==> src/rtl/ring_node_rx_pkg.sv <==
// ============================================================================
// Module   : ring_node_rx_pkg
// Purpose  : Shared ring-network types: packet layout, node count and the
//            destination class used by both the receive and injection sides.
// Contents : NUM_NODES, pkt_t, dest_class_e, classify_dest()
// Revision : 1.0 - initial release
// ============================================================================
`default_nettype none

`ifndef NUMNODES
`define NUMNODES 4
`endif

package ring_node_rx_pkg;

  localparam int NUM_NODES = `NUMNODES;
  localparam int DEST_W    = 4;
  localparam int SRC_W     = 4;
  localparam int DATA_W    = 8;

  typedef struct packed {
    logic [DEST_W-1:0] dest;
    logic [SRC_W-1:0]  src;
    logic [DATA_W-1:0] data;
  } pkt_t;

  typedef enum logic [1:0] {
    LOCAL   = 2'd0,
    THROUGH = 2'd1,
    BAD     = 2'd2
  } dest_class_e;

  // LOCAL is tested first; node_id is always a legal node so the order of
  // the BAD and LOCAL tests cannot conflict.
  function automatic dest_class_e classify_dest(input logic [DEST_W-1:0] dest,
                                                input int node_id);
    if (int'(dest) == node_id)
      return LOCAL;
    else if (int'(dest) >= NUM_NODES)
      return BAD;
    else
      return THROUGH;
  endfunction

endpackage

`default_nettype wire

==> src/rtl/ring_eject_fifo.sv <==
// ============================================================================
// Module   : ring_eject_fifo
// Purpose  : Circular-buffer FIFO holding packets destined for the local core.
// Ports    : clk, rst_l            - clock, async active-low reset
//            push / push_pkt       - write packet at tail (ignored when full)
//            pop                   - remove head entry (ignored when empty)
//            head                  - head entry, undefined while empty
//            full / empty / count  - decoded from the occupancy register
// Revision : 1.0 - initial release
// ============================================================================
`default_nettype none

module ring_eject_fifo
  import ring_node_rx_pkg::*;
#(
  parameter  int DEPTH = 4,
  localparam int PTR_W = $clog2(DEPTH),
  localparam int CNT_W = $clog2(DEPTH+1)
) (
  input  logic             clk,
  input  logic             rst_l,
  input  logic             push,
  input  pkt_t             push_pkt,
  input  logic             pop,
  output pkt_t             head,
  output logic             full,
  output logic             empty,
  output logic [CNT_W-1:0] count
);

  pkt_t             r_mem [DEPTH];
  logic [PTR_W-1:0] r_wr_ptr;
  logic [PTR_W-1:0] r_rd_ptr;
  logic [CNT_W-1:0] r_count;
  logic             w_push;
  logic             w_pop;

  assign full  = (r_count == CNT_W'(DEPTH));
  assign empty = (r_count == '0);
  assign count = r_count;
  assign head  = r_mem[r_rd_ptr];

  assign w_push = push && !full;
  assign w_pop  = pop  && !empty;

  // Storage needs no reset: the head is only meaningful while non-empty.
  always_ff @(posedge clk) begin
    if (w_push)
      r_mem[r_wr_ptr] <= push_pkt;
  end

  // Pointers wrap naturally because DEPTH is a power of two.
  always_ff @(posedge clk or negedge rst_l) begin
    if (!rst_l) begin
      r_wr_ptr <= '0;
      r_rd_ptr <= '0;
      r_count  <= '0;
    end else begin
      if (w_push)
        r_wr_ptr <= r_wr_ptr + 1'b1;
      if (w_pop)
        r_rd_ptr <= r_rd_ptr + 1'b1;
      case ({w_push, w_pop})
        2'b10:   r_count <= r_count + 1'b1;
        2'b01:   r_count <= r_count - 1'b1;
        default: r_count <= r_count;
      endcase
    end
  end

endmodule

`default_nettype wire

==> src/rtl/ring_node_rx.sv <==
// ============================================================================
// Module   : ring_node_rx
// Purpose  : Receive side of a ring stop. Classifies upstream packets, ejects
//            local ones to the core through a FIFO, forwards the rest through
//            a one-entry register and discards out-of-range destinations.
// Ports    : clk, rst_l                    - clock, async active-low reset
//            in_valid/in_pkt/in_ready      - upstream ring link
//            fwd_valid/fwd_pkt/fwd_ready   - downstream ring link
//            ej_valid/ej_pkt/ej_ready      - eject port to the core
//            full, ej_count                - eject FIFO status
//            drop_pulse                    - one cycle per discarded packet
//            rx_total                      - saturating ejected-packet count
// Revision : 1.0 - initial release
// ============================================================================
`default_nettype none

module ring_node_rx
  import ring_node_rx_pkg::*;
#(
  parameter  int NODE_ID = 0,
  parameter  int DEPTH   = 4,
  localparam int CNT_W   = $clog2(DEPTH+1)
) (
  input  logic             clk,
  input  logic             rst_l,
  input  logic             in_valid,
  input  pkt_t             in_pkt,
  output logic             in_ready,
  output logic             fwd_valid,
  output pkt_t             fwd_pkt,
  input  logic             fwd_ready,
  output logic             ej_valid,
  output pkt_t             ej_pkt,
  input  logic             ej_ready,
  output logic             full,
  output logic [CNT_W-1:0] ej_count,
  output logic             drop_pulse,
  output logic [15:0]      rx_total
);

  dest_class_e w_class;
  logic        w_acc;
  logic        w_local_acc;
  logic        w_thru_acc;
  logic        w_bad_acc;
  logic        w_pop;
  logic        w_empty;
  logic        w_full;

  logic        r_fwd_valid;
  pkt_t        r_fwd_pkt;
  logic        r_drop;
  logic [15:0] r_rx_total;

  assign w_class = classify_dest(in_pkt.dest, NODE_ID);

  // A full FIFO refuses a local packet even when the core pops this cycle,
  // keeping in_ready off the ej_ready path.
  always_comb begin
    in_ready = 1'b1;
    case (w_class)
      LOCAL:   in_ready = !w_full;
      THROUGH: in_ready = !r_fwd_valid || fwd_ready;
      default: in_ready = 1'b1;
    endcase
  end

  assign w_acc       = in_valid && in_ready;
  assign w_local_acc = w_acc && (w_class == LOCAL);
  assign w_thru_acc  = w_acc && (w_class == THROUGH);
  assign w_bad_acc   = w_acc && (w_class == BAD);
  assign w_pop       = !w_empty && ej_ready;

  ring_eject_fifo #(
    .DEPTH    (DEPTH)
  ) u_fifo (
    .clk      (clk),
    .rst_l    (rst_l),
    .push     (w_local_acc),
    .push_pkt (in_pkt),
    .pop      (w_pop),
    .head     (ej_pkt),
    .full     (w_full),
    .empty    (w_empty),
    .count    (ej_count)
  );

  // Forward stage: a load always wins over a drain, so drain+load in one
  // cycle replaces the contents with fwd_valid staying high.
  always_ff @(posedge clk or negedge rst_l) begin
    if (!rst_l) begin
      r_fwd_valid <= 1'b0;
      r_fwd_pkt   <= '0;
    end else if (w_thru_acc) begin
      r_fwd_valid <= 1'b1;
      r_fwd_pkt   <= in_pkt;
    end else if (fwd_ready) begin
      r_fwd_valid <= 1'b0;
    end
  end

  always_ff @(posedge clk or negedge rst_l) begin
    if (!rst_l) begin
      r_drop     <= 1'b0;
      r_rx_total <= '0;
    end else begin
      r_drop <= w_bad_acc;
      if (w_pop && (r_rx_total != 16'hFFFF))
        r_rx_total <= r_rx_total + 16'd1;
    end
  end

  assign fwd_valid  = r_fwd_valid;
  assign fwd_pkt    = r_fwd_pkt;
  assign ej_valid   = !w_empty;
  assign full       = w_full;
  assign drop_pulse = r_drop;
  assign rx_total   = r_rx_total;

endmodule

`default_nettype wire
==> config.mk <==
export PLATFORM = asap7
export DESIGN_NAME = ring_node_rx
export DESIGN_NICKNAME = d
export VERILOG_FILES = /design/src/rtl/ring_node_rx_pkg.sv /design/src/rtl/ring_eject_fifo.sv /design/src/rtl/ring_node_rx.sv
export SDC_FILE = /design/constraint.sdc
export NUM_CORES = 1
export LEC_CHECK = 0
export ABC_AREA = 1
export BUFFER_PORTS_ARGS = -buffer_cell BUFx4_ASAP7_75t_R
export CAP_MARGIN = 20
export CORE_AREA = 1 1 12.7 12.9
export CORNER = TC
export CTS_CLUSTER_SIZE = 25
export DETAILED_ROUTE_END_ITERATION = 16
export DIE_AREA = 0 0 13.7 13.9
export PLACE_DENSITY = 0.77
export RECOVER_POWER = 25
export SLEW_MARGIN = 30
export SYNTH_ARGS = -nofsm -noshare
export SYNTH_HDL_FRONTEND = slang
export SYNTH_SLANG_ARGS = --single-unit
export TNS_END_PERCENT = 20
==> constraint.sdc <==
# times in ps, capacitances in fF
create_clock -name clk -period 318 [get_ports clk]
set_input_delay 63.6 -clock clk [delete_from_list [all_inputs] [get_ports clk]]
set_output_delay 63.6 -clock clk [all_outputs]
set_load 1 [all_outputs]
## Word-level counts from Yosys, hierarchy flattened

Memories as Yosys holds them, arrays and structs flattened.
Cells that the tools add are included.

- Add/subtract/negate cells: 5
- $mul: 0
- Divide/modulo/power cells: 0
- Magnitude comparators: 1
- Eq/ne operators: 6
- Shift-type cells: 0
- Multiplexer cells: 8
- Bitwise operators: 0
- Reduce and logical (&&, ||, !) cells: 17

Operators with widths:

| kind | number |
|---|---|
| $add A16 B1 Y16 const B | 1 |
| $ne A16 B16 Y1 const B | 1 |
| $logic_and A1 B1 Y1 | 8 |
| $pmux W3 S2 | 1 |
| $add A2 B1 Y2 const B | 2 |
| $eq A2 B1 Y1 const B | 2 |
| $eq A2 B2 Y1 const B | 2 |
| $ge A4 B3 Y1 const B | 1 |
| $logic_not A4 Y1 | 1 |
| $mux W1 | 4 |
| $mux W2 | 2 |
| $reduce_bool A2 Y1 | 2 |
| $add A3 B1 Y3 const B | 1 |
| $eq A3 B3 Y1 const B | 1 |
| $logic_not A1 Y1 | 3 |
| $logic_not A3 Y1 | 1 |
| $sub A3 B1 Y3 const B | 1 |
| $logic_not A2 Y1 | 1 |
| $pmux W1 S2 | 1 |
| $logic_or A1 B1 Y1 | 1 |

- Register bits after elaboration: 41
- Latch bits: 0
- RAM bits: 64
- Memory bits (read-only): 0
- Input bits: 21
- Memories kept: 1

Memories:

| name | depth | width | read ports | clocked after memory_dff | write ports | RTL line | source |
|---|---|---|---|---|---|---|---|
| u_fifo.r_mem | 4 | 16 | 1 | 0 | 1 | ring_eject_fifo.sv:31 | `pkt_t r_mem [DEPTH];` |

## Longest topological paths before layout

Gate-level depths: netlist of run 1.

- Depth after elaboration: 10
- Depth in mapped cells: 8

## Hierarchy

From an unflattened synthesis of run 1, not the netlist that was laid out.

- Cells, all modules: 628
- Area, all modules: 82.946 sq um

By module, submodules not included:

| module | times used | cells an instance | area each (sq um) | sequential area each (sq um) |
|---|---|---|---|---|
| ring_eject_fifo | 1 | 436 | 54.967 | 21.316 |
| ring_node_rx | 1 | 192 | 27.979 | 12.889 |

## Worst setup path after synthesis of run 1

Ideal clock, no wire load.

- Path type: register to register
- Start point: register u_fifo.r_count[0] (netlist: u_fifo.count[0])
- End point: memory u_fifo.r_mem[2][10] (netlist bit)
- Arrival time: 254.0 ps
- Slack: 42.8 ps
- Stages on the path, launching flop included: 9
- Period minus slack after synthesis: 275.2 ps
- Path through: DFFASRHQNx1 NAND2x2 OAI21x1 NOR2x2 AND3x1 BUFx3 BUFx4f NAND2x1 OAI21x1

- Longest elaborated chain between the ends: 8

RTL lines:

| item | RTL line | source |
|---|---|---|
| start: declaration | ring_eject_fifo.sv:34 | `logic [CNT_W-1:0] r_count;` |
| start signal: assignment | ring_eject_fifo.sv:64 | `2'b10: r_count <= r_count + 1'b1;` |
| start signal: assignment | ring_eject_fifo.sv:65 | `2'b01: r_count <= r_count - 1'b1;` |
| start signal: assignment | ring_eject_fifo.sv:66 | `default: r_count <= r_count;` |
| $eq A3 B3 Y1 * | ring_eject_fifo.sv:38 | `assign full = (r_count == CNT_W'(DEPTH));` |
| $logic_not A1 Y1 * | ring_eject_fifo.sv:43, ring_node_rx.sv:62 |  |
| $pmux W1 S2 | ring_node_rx.sv:61 | `case (w_class)` |
| $logic_and A1 B1 Y1 | ring_node_rx.sv:68 | `assign w_acc = in_valid && in_ready;` |
| $logic_and A1 B1 Y1 | ring_node_rx.sv:69 | `assign w_local_acc = w_acc && (w_class == LOCAL);` |
| $logic_and A1 B1 Y1 * | ring_eject_fifo.sv:43 | `assign w_push = push && !full;` |
| $mux W1 * | ring_eject_fifo.sv:48 | `if (w_push)` |
| $mux W1 (implied by the code) * | ring_eject_fifo.sv:49 | `r_mem[r_wr_ptr] <= push_pkt;` |
| end: declaration | ring_eject_fifo.sv:31 |  |

Mark *: on every way between the ends. The rest lies on a longest branch, timed or not.

==> results of run 1 <==
## what timing repair did
action | 4_1_cts | 5_1_grt
gates cloned | 4 | 0
setup buffers | 7 | 0
pin swaps | 9 | 10
resized for setup | 27 | 4
setup endpoints to repair | 17 | 17
## how the worst min path moves through the flow
stage / cells after the start / end / startpoint
after floorplan: 0 / drop_pulse / rst_l
after global placement: 1 / u_fifo.r_mem[2][8] / u_fifo.r_mem[2][8]
after detailed placement: 1 / u_fifo.r_mem[1][6] / u_fifo.r_mem[1][6]
after CTS: 2 / fwd_valid / fwd_ready
after global routing: 2 / fwd_valid / fwd_ready
final: 2 / fwd_valid / fwd_ready
## flip-flops by register name, summed over array words and instances (netlist names)
name and count:
u_fifo.r_mem 64, fwd_pkt 16, rx_total 16, u_fifo.count 3
u_fifo.r_rd_ptr 2, u_fifo.r_wr_ptr 2, drop_pulse 1, fwd_valid 1
## layout by cell type, fill, tap and decap left out
cell type,instances
AND2x2,4
AND3x1,6
AO21x1,67
AOI21x1,28
AOI22x1,1
BUFx10,3
BUFx12f,2
BUFx2,2
BUFx3,15
BUFx4,73
BUFx4f,17
BUFx6f,3
BUFx8,1
DFFASRHQNx1,41
DFFHQNx1,64
INVx1,58
INVx2,3
INVx3,2
INVx4,1
NAND2x1,84
NAND2x2,2
NAND3x1,5
NOR2x1,41
NOR2x2,3
NOR3x1,3
OA21x2,7
OAI21x1,57
OR2x2,1
OR3x1,2
OR4x1,1
TIEHIx1,41
XOR2x2,15
## power groups by stage
stage	logic (W)	clock network [W]	registers [W]
after floorplan	0.000499	0	0.000738
after global placement	0.000681	0	0.000746
after detailed placement	0.000688	0	0.000749
after CTS	0.000754	0.000222	0.000729
after global routing	0.000786	0.000234	0.000736
final	0.000748	0.000219	0.000727
## layout make-up
type                       count  share of cell area
clock buffer                  15              0.0197
clock inverter                 1            0.000835
sequential                   105               0.392
tap                           86              0.0287
tie                           41              0.0205
inverter                      63              0.0329
multi-input combinational    327               0.381
timing repair buffer         101               0.125
## routing by layer
| layer | global-route usage | vias up | part of all wire |
|---|---|---|---|
| M2 | 0.196 | 2562 | 0.39 |
| M5 | 0.0217 | 0 | 0.026 |
| M3 | 0.171 | 245 | 0.48 |
| M1 | - | 1869 | - |
| M6 | 0 | 0 | 0 |
| M7 | 0 | - | 0 |
| M4 | 0.0423 | 42 | 0.10 |
## through the flow
| stage | instance area (µm²) | utilization | power [W] | setup slack (ps) | hold slack, ps |
|---|---|---|---|---|---|
| 2_1_floorplan | 75.0 | - | 0.00124 | 42.8 | 42.4 |
| 3_3_place_gp | 84.0 | 0.621 | 0.00143 | 37.8 | 50.5 |
| 3_5_place_dp | 84.0 | 0.621 | 0.00144 | 32.3 | 51.2 |
| 4_1_cts | 87.5 | 0.646 | 0.00171 | -14.6 | 6.52 |
| 5_1_grt | 87.3 | 0.645 | 0.00176 | -26.7 | 2.76 |
| 6_report | 87.3 | 0.645 | 0.00169 | -14.2 | 9.47 |
## worst max-delay path: cells and delay by family (launching register included)
kind / cells / cell delay (ps)
AND/OR/NAND/NOR: 1 / 10
flip-flops: 1 / 64
buffers and inverters: 4 / 81
AO/OA/AOI/OAI: 2 / 45
## logic make-up (layout without fill, tap and decap cells)
group,Yosys count,after routing
AOI/OAI and AO/OA,160,160
and+or+nand+nor,152,152
DFF,105,105
buffers and inverters,89,180
xor gates and xnor gates,15,15
other,1,41
==> run_results.csv, run 1 <==
group,metric,value,unit
pwr,p_sw_frac,0.336,
pwr,vdd_drop_max,0.00597,V
synthesis,synthArstFlopShare,0.390,
placed_design,portBuffers,76,
cells_and_area,syn2layout_area_growth,19.3,%
cells_and_area,nets,669,
synthesis,synth-simple-area-share,0.196,
pwr,power.density,19400,nW/µm²
synthesis,syn_inst,522,
critical_path,rr_startpoint,"u_fifo.count[1]",
sta,worst_slack,-14.2,ps
synthesis,synth_common_cells,"NAND2x1 (83), AO21x1 (67), DFFHQNx1 (64)",
sta,hold_viol_final,0,
cts,cts_made_buffers,9,
cts,hold_buffers,0,
cts,clk_pin_slew_worst_paths,28,ps
cts,cts_tree,"built",
placed_design,place.detailed.hpwl,920,µm
critical_path,slowest_delay,64,ps
synthesis,synth_compound_area_frac,0.227,
pwr,comb_power_share,0.441,
pwr,pwr-share-clk,0.129,
critical_path,crit_top_cell,"AO21x1",
run,cap_violations,0,
floorplanning,core,135,µm²
status,violations,"setup timing",
routing,wl_m4,138,µm
synthesis,synth_comb_area_leader,"compound AO/OA/AOI/OAI gates",
floorplanning,initial_utilization,0.541,
sta,max-slew-margin-rel,0.428,
cts,cts_max_path_buffers,2,
routing,wirelength,1320,µm
synthesis,yosysTopAreaCell,"DFFHQNx1",
synthesis,ys_seq_area_frac,0.467,
sta,worst_pin_slew,183,ps
cts,clk_latency,66,ps
cells_and_area,drive_gt1_frac,0.236,
floorplanning,die-height,13.9,µm
critical_path,crit_chain,"BUFx3 > INVx4 > BUFx6f > AO21x1 > AO21x1 > NAND2x1 > BUFx4",
routing,m2Wirelength,510,µm
cts,numClockSinks,105,
sta,setup_viol,22,
cells_and_area,regArea,34.2,µm²
critical_path,r2r-end,"u_fifo.r_mem[3][7]",
sta,fin_skew,4.47,ps
synthesis,synthXorXnorAreaFrac,0.0329,
floorplanning,ios,77,
status,outcome,"complete, but fails checks",
synthesis,yosysUniqueCellTypes,29,
min_path,holdCritPathClass,"in2reg",
routing,vias,4718,
cells_and_area,multi_input_area,33.2,µm²
routing,wl_per_cell,1.78,µm
cells_and_area,antenna_cells,0,
synthesis,synth_area_per_cell,0.140,µm²
critical_path,reg2reg_slack,-1,ps
synthesis,synth_top_area_frac,0.255,
critical_path,path_class,"reg2out",
global_routing,grt_pass1_wl,2180,µm
floorplanning,chipWidth,13.7,µm
routing,drc,0,
sta,finalMaxSlewViolations,0,
critical_path,crit_end,"ej_pkt[14]",
routing,vias_per_cell,6.38,
cts,cts-root-buf,"BUFx4",
critical_path,worstPathRequired,254,ps
critical_path,reg2reg_depth,9,
critical_path,end_kind,"output pin",
cells_and_area,finalNonFillerCells,739,
placed_design,dp_cells,712,
global_routing,grt_use_total,0.0878,
routing,m3_length,636,µm
synthesis,syn_area,73.2,µm²
floorplanning,rows,43,
pwr,p_sw,0.000568,W
global_routing,overflow,0,
critical_path,path_max_fanout,8,
sta,fmax,3010,MHz
critical_path,crit_arrival,269,ps
sta,layout_min_cycle_time,332,ps
synthesis,synthAdderAreaFrac,0,
cts,h-tree-depth,3,
critical_path,crit_start,"u_fifo.r_rd_ptr[1]",
routing,dr.first_iter.drc_count,84,
placed_design,gp_congestion,0.527,
synthesis,synth_warnings,1,
global_routing,grt_pass1_vias,4574,
sta,finalCritPeriodShare,1.04,
floorplanning,die-area,190,µm²
global_routing,grt_max_degree,42,
pwr,p_int,0.00113,W
cells_and_area,nFillCells,701,
synthesis,synth_area_leaders,"DFFHQNx1 (25%), DFFASRHQNx1 (21%), NAND2x1 (9.9%)",
synthesis,synth-main-ff-cell,"DFFHQNx1",
pwr,power_frac_seq,0.429,
synthesis,synth_seq_cells,105,
critical_path,worstSetupStartpointType,"flip-flop",
critical_path,slowest_stage,"DFFASRHQNx1",
sta,setup-tns-final,-207,ps
synthesis,synth_most_common_cell,"NAND2x1",
routing,ant_nets,0,
routing,dr.pass1.iters,2,
pwr,leakagePower,70.8,nW
sta,rsz0062_at_grt,"yes",
(Power assumes the default switching activity.)
==> inputs of run 2 (changes only) <==
- clock period: 318 -> 385 ps (I/O delays scaled with it)
==> run_results.csv, run 2 (same netlist as run 1, synthesis figures left out) <==
group,metric,value,unit
status,outcome,"complete, no violations",
cells_and_area,layout_commonest_cell,"NAND2x1",
routing,ant_nets,0,
min_path,min-delay-start,"fwd_ready",
pwr,comb_power_share,0.418,
cts,post-cts-setup-buffer-count,0,
cells_and_area,multi_input_area,33.2,µm²
placed_design,gp_congestion,0.532,
routing,dr.first_iter.drc_count,79,
min_path,min_to,"fwd_valid",
critical_path,crit_arrival,291,ps
cts,cts_max_path_buffers,2,
critical_path,worstSetupStartpointType,"flip-flop",
global_routing,grt_pass1_wl,2070,µm
sta,layout_min_cycle_time,368,ps
sta,fin_skew,4.40,ps
critical_path,rr_startpoint,"u_fifo.count[0]",
min_path,holdCritPathClass,"in2reg",
pwr,p_int,0.000872,W
placed_design,place.detailed.hpwl,919,µm
sta,setup-tns-final,0,ps
routing,wl_per_cell,1.74,µm
pwr,vdd_drop_max,0.00517,V
sta,worst_pin_slew,187,ps
sta,hold_viol_final,0,
global_routing,grt_max_degree,42,
routing,vias,4581,
global_routing,grt_use_total,0.0833,
pwr,p_sw,0.000454,W
pwr,power_frac_seq,0.458,
sta,finalCritPeriodShare,0.955,
routing,drc,0,
critical_path,end_kind,"output pin",
cts,cts_tree,"built",
floorplanning,die-height,13.9,µm
cts,clk_pin_slew_worst_paths,29,ps
floorplanning,die-area,190,µm²
placed_design,dpl-instance-area,83.4,µm²
cells_and_area,drive_gt1_frac,0.209,
critical_path,reg2reg_depth,7,
critical_path,path_class,"reg2out",
cts,clk_latency,66,ps
cells_and_area,nFillCells,719,
cts,cts_made_buffers,9,
pwr,p_sw_frac,0.342,
floorplanning,rows,43,
pwr,leakagePower,66.5,nW
cts,hold_buffers,0,
global_routing,grt_pass1_vias,4372,
cells_and_area,largest_reg_flops,64,
cells_and_area,final_cell_area,84.7,µm²
cells_and_area,nets,653,
cts,cts-root-buf,"BUFx4",
sta,whs,20.8,ps
cts,h-tree-depth,3,
sta,fmax,2720,MHz
cts,numClockSinks,105,
floorplanning,ios,77,
pwr,pwr-share-clk,0.124,
floorplanning,initial_utilization,0.541,
placed_design,portBuffers,76,
routing,dr.pass1.iters,2,
routing,vias_per_cell,6.34,
floorplanning,chipWidth,13.7,µm
cells_and_area,antenna_cells,0,
critical_path,reg2reg_slack,33,ps
pwr,power.density,15700,nW/µm²
pwr,power,0.00133,W
sta,finalMaxSlewViolations,0,
sta,rsz0062_at_grt,"no",
cts,post_cts_resized,0,
min_path,worstHoldPathCells,2,
run,cap_violations,0,
floorplanning,core,135,µm²
routing,wirelength,1260,µm
sta,max-slew-margin-rel,0.414,
critical_path,r2r-end,"u_fifo.r_mem[1][11]",
cells_and_area,regArea,34.2,µm²
global_routing,overflow,0,
cells_and_area,syn2layout_area_growth,15.7,%
critical_path,path_max_fanout,18,
critical_path,worstPathRequired,308,ps
cells_and_area,top_register,"u_fifo.r_mem",
sta,setup_viol,0,
cells_and_area,final_cell_mix,"NAND2x1 (85), BUFx4 (84), AO21x1 (67)",
## run 2: worst max path at each step
stage	to	cells past startpoint	startpoint
after floorplan	ej_pkt[10]	6	u_fifo.r_rd_ptr[0]
after global placement	u_fifo.r_mem[1][7]	8	in_pkt[12]
after detailed placement	u_fifo.r_mem[1][11]	8	in_pkt[12]
after CTS	ej_pkt[2]	6	u_fifo.r_rd_ptr[1]
after global routing	ej_pkt[8]	6	u_fifo.r_rd_ptr[1]
final	ej_pkt[8]	6	u_fifo.r_rd_ptr[1]
## run 2: critical path, cell delays in order (launching register included)
cell and delay, ps:
DFFASRHQNx1 64, INVx1 35, BUFx6f 37, AO21x1 25
AO21x1 25, NAND2x1 11, BUFx4 24
## run 2: metrics by stage
| step | instances | utilization | setup slack [ps] |
|---|---|---|---|
| 2_1_floorplan | 562 | - | 107 |
| 3_3_place_gp | 707 | 0.616 | 63.5 |
| 3_5_place_dp | 707 | 0.616 | 57.9 |
| 4_1_cts | 723 | 0.627 | 13.6 |
| 5_1_grt | 723 | 0.625 | 2.54 |
| 6_report | 723 | 0.625 | 17.2 |
## run 2: layout make-up
| type | count | area share |
|---|---|---|
| sequential | 105 | 0.404 |
| tap | 86 | 0.0296 |
| clock inverter | 6 | 0.00482 |
| multi-input combinational | 327 | 0.392 |
| inverter | 63 | 0.0331 |
| tie | 41 | 0.0212 |
| clock buffer | 10 | 0.0133 |
| timing repair buffer | 85 | 0.102 |
## run 2: power groups by stage
stage          Combinational [W]  Clock (W)  Sequential [W]
2_1_floorplan           0.000412          0        0.000609
3_3_place_gp            0.000555          0        0.000619
3_5_place_dp            0.000561          0        0.000622
4_1_cts                 0.000562   0.000168        0.000609
5_1_grt                 0.000583   0.000177        0.000615
6_report                0.000554   0.000165        0.000607
## run 2: routing by layer
metal	global-route usage	wire [µm]	vias to the layer above
M5	0.0235	32	0
M7	0	0	-
M3	0.159	596	223
M1	-	-	1837
M2	0.190	497	2481
M6	0	0	0
M4	0.0369	130	40
==> inputs of run 3 (changes only) <==
- CORE_AREA: 1 1 12.7 12.9 -> 1 1 16.8 17
- DIE_AREA: 0 0 13.7 13.9 -> 0 0 17.8 18
- PLACE_DENSITY: 0.77 -> not set
==> run_results.csv, run 3 (same netlist as run 1, synthesis figures left out) <==
group,metric,value,unit
routing,wl_m4,107,µm
routing,drc,0,
critical_path,reg2reg_depth,7,
global_routing,grt_use_total,0.0554,
sta,hold_viol_final,0,
placed_design,portBuffers,76,
min_path,holdCritPathClass,"in2reg",
routing,vias_per_cell,6.14,
cells_and_area,syn2layout_area_growth,18.9,%
critical_path,slowest_delay,64,ps
cells_and_area,largest_reg_flops,64,
floorplanning,die-height,18,µm
global_routing,grt_pass1_vias,4496,
critical_path,crit_cells,5,
pwr,power_frac_seq,0.434,
cts,cts_tree,"built",
run,cap_violations,0,
placed_design,place_ws,59.0,ps
pwr,p_sw_frac,0.338,
critical_path,r2r-end,"u_fifo.r_mem[3][4]",
critical_path,path_max_fanout,16,
routing,ant_nets,0,
cts,clk_latency,69,ps
critical_path,crit_top_cell,"AO21x1",
routing,m3_length,670,µm
cts,cts-root-buf,"BUFx4",
placed_design,gp_congestion,0.547,
pwr,power.density,16100,nW/µm²
cts,h-tree-depth,3,
min_path,min_to,"fwd_valid",
global_routing,grt_pass1_wl,2290,µm
sta,fin_skew,5.94,ps
pwr,comb_power_share,0.401,
critical_path,reg2reg_slack,31,ps
cells_and_area,final_cell_mix,"NAND2x1 (85), BUFx4 (84), AO21x1 (67)",
cells_and_area,antenna_cells,0,
sta,max-slew-margin-rel,0.393,
floorplanning,core,247,µm²
cts,post-cts-setup-buffer-count,0,
sta,setup-tns-final,0,ps
critical_path,path_class,"reg2out",
cts,hold_buffers,0,
min_path,worstHoldPathCells,2,
critical_path,cp_top_family,"buffers and inverters",
routing,wl_per_cell,1.90,µm
cells_and_area,finalNonFillerCells,754,
cts,clk_pin_slew_worst_paths,32,ps
pwr,p_int,0.000927,W
cells_and_area,nets,654,
pwr,pwr-share-clk,0.166,
cells_and_area,top_register,"u_fifo.r_mem",
floorplanning,rows,58,
critical_path,worstPathRequired,308,ps
global_routing,overflow,0,
cells_and_area,final_core_util,0.352,
pwr,vdd_drop_max,0.00574,V
routing,dr.first_iter.drc_count,81,
cts,post_cts_resized,0,
status,outcome,"complete, no violations",
critical_path,crit_arrival,288,ps
sta,worst_pin_slew,194,ps
floorplanning,chipWidth,17.8,µm
pwr,p_sw,0.000472,W
critical_path,crit_buf_inv,2,
critical_path,rr_startpoint,"u_fifo.count[0]",
sta,setup_viol,0,
critical_path,end_kind,"output pin",
sta,layout_min_cycle_time,365,ps
routing,m2Wirelength,620,µm
pwr,power,0.00140,W
cts,cts_max_path_buffers,2,
placed_design,place.detailed.hpwl,1090,µm
sta,finalMaxSlewViolations,0,
min_path,min-delay-start,"fwd_ready",
routing,wirelength,1430,µm
global_routing,grt_max_degree,42,
routing,vias,4630,
floorplanning,die-area,320,µm²
placed_design,dp_cells,738,
sta,rsz0062_at_grt,"no",
sta,finalCritPeriodShare,0.948,
cts,numClockSinks,105,
critical_path,slowest_stage,"DFFASRHQNx1",
sta,fmax,2740,MHz
cells_and_area,layout_commonest_cell,"NAND2x1",
floorplanning,ios,77,
pwr,leakagePower,68.5,nW
cts,cts_made_buffers,9,
routing,dr.pass1.iters,4,
sta,worst_slack,20.0,ps
critical_path,worstSetupStartpointType,"flip-flop",
cells_and_area,drive_gt1_frac,0.212,
critical_path,crit_chain,"INVx1 > AO21x1 > AO21x1 > NAND2x1 > BUFx4",
floorplanning,initial_utilization,0.297,
[run 3: layout make-up]
type	count	area (µm²)
clock inverter	3	0.773
tap	116	3.38
tie	41	1.79
sequential	105	34.2
clock buffer	13	2.07
fill	1173	160
inverter	63	2.80
multi-input combinational	327	33.2
timing repair buffer	86	8.78
[run 3: worst max-delay path by stage]
stage / start / end / slack (ps)
finish: u_fifo.r_rd_ptr[0] / ej_pkt[3] / 20
global route: u_fifo.r_rd_ptr[0] / ej_pkt[2] / 8
CTS: u_fifo.r_rd_ptr[0] / ej_pkt[2] / 19
detailed placement: in_pkt[12] / u_fifo.r_mem[3][4] / 59
global placement: in_pkt[12] / u_fifo.r_mem[3][2] / 65
floorplan: u_fifo.r_rd_ptr[0] / ej_pkt[10] / 107
[run 3: per-layer routing]
metal / vias to the layer above / GRT usage / share of wire
M1: 1839 / - / -
M6: 0 / 0 / 0
M2: 2578 / 0.130 / 0.43
M5: 0 / 0.0114 / 0.021
M3: 176 / 0.107 / 0.47
M4: 37 / 0.0227 / 0.075
M7: - / 0 / 0
[run 3: stage by stage]
stage,hold WS [ps],area [µm²]
finish,18.6,87.0
floorplan,49.2,75.0
detailed placement,51.0,84.4
global placement,50.5,84.4
global route,15.1,87.0
CTS,16.2,87.2
[run 3: power groups by stage]
stage | clock, W | sequential [W] | combinational [W]
3_5_place_dp | 0 | 0.000623 | 0.000569
4_1_cts | 0.000236 | 0.000609 | 0.000570
5_1_grt | 0.000246 | 0.000615 | 0.000591
3_3_place_gp | 0 | 0.000621 | 0.000563
2_1_floorplan | 0 | 0.000609 | 0.000412
6_report | 0.000232 | 0.000607 | 0.000560
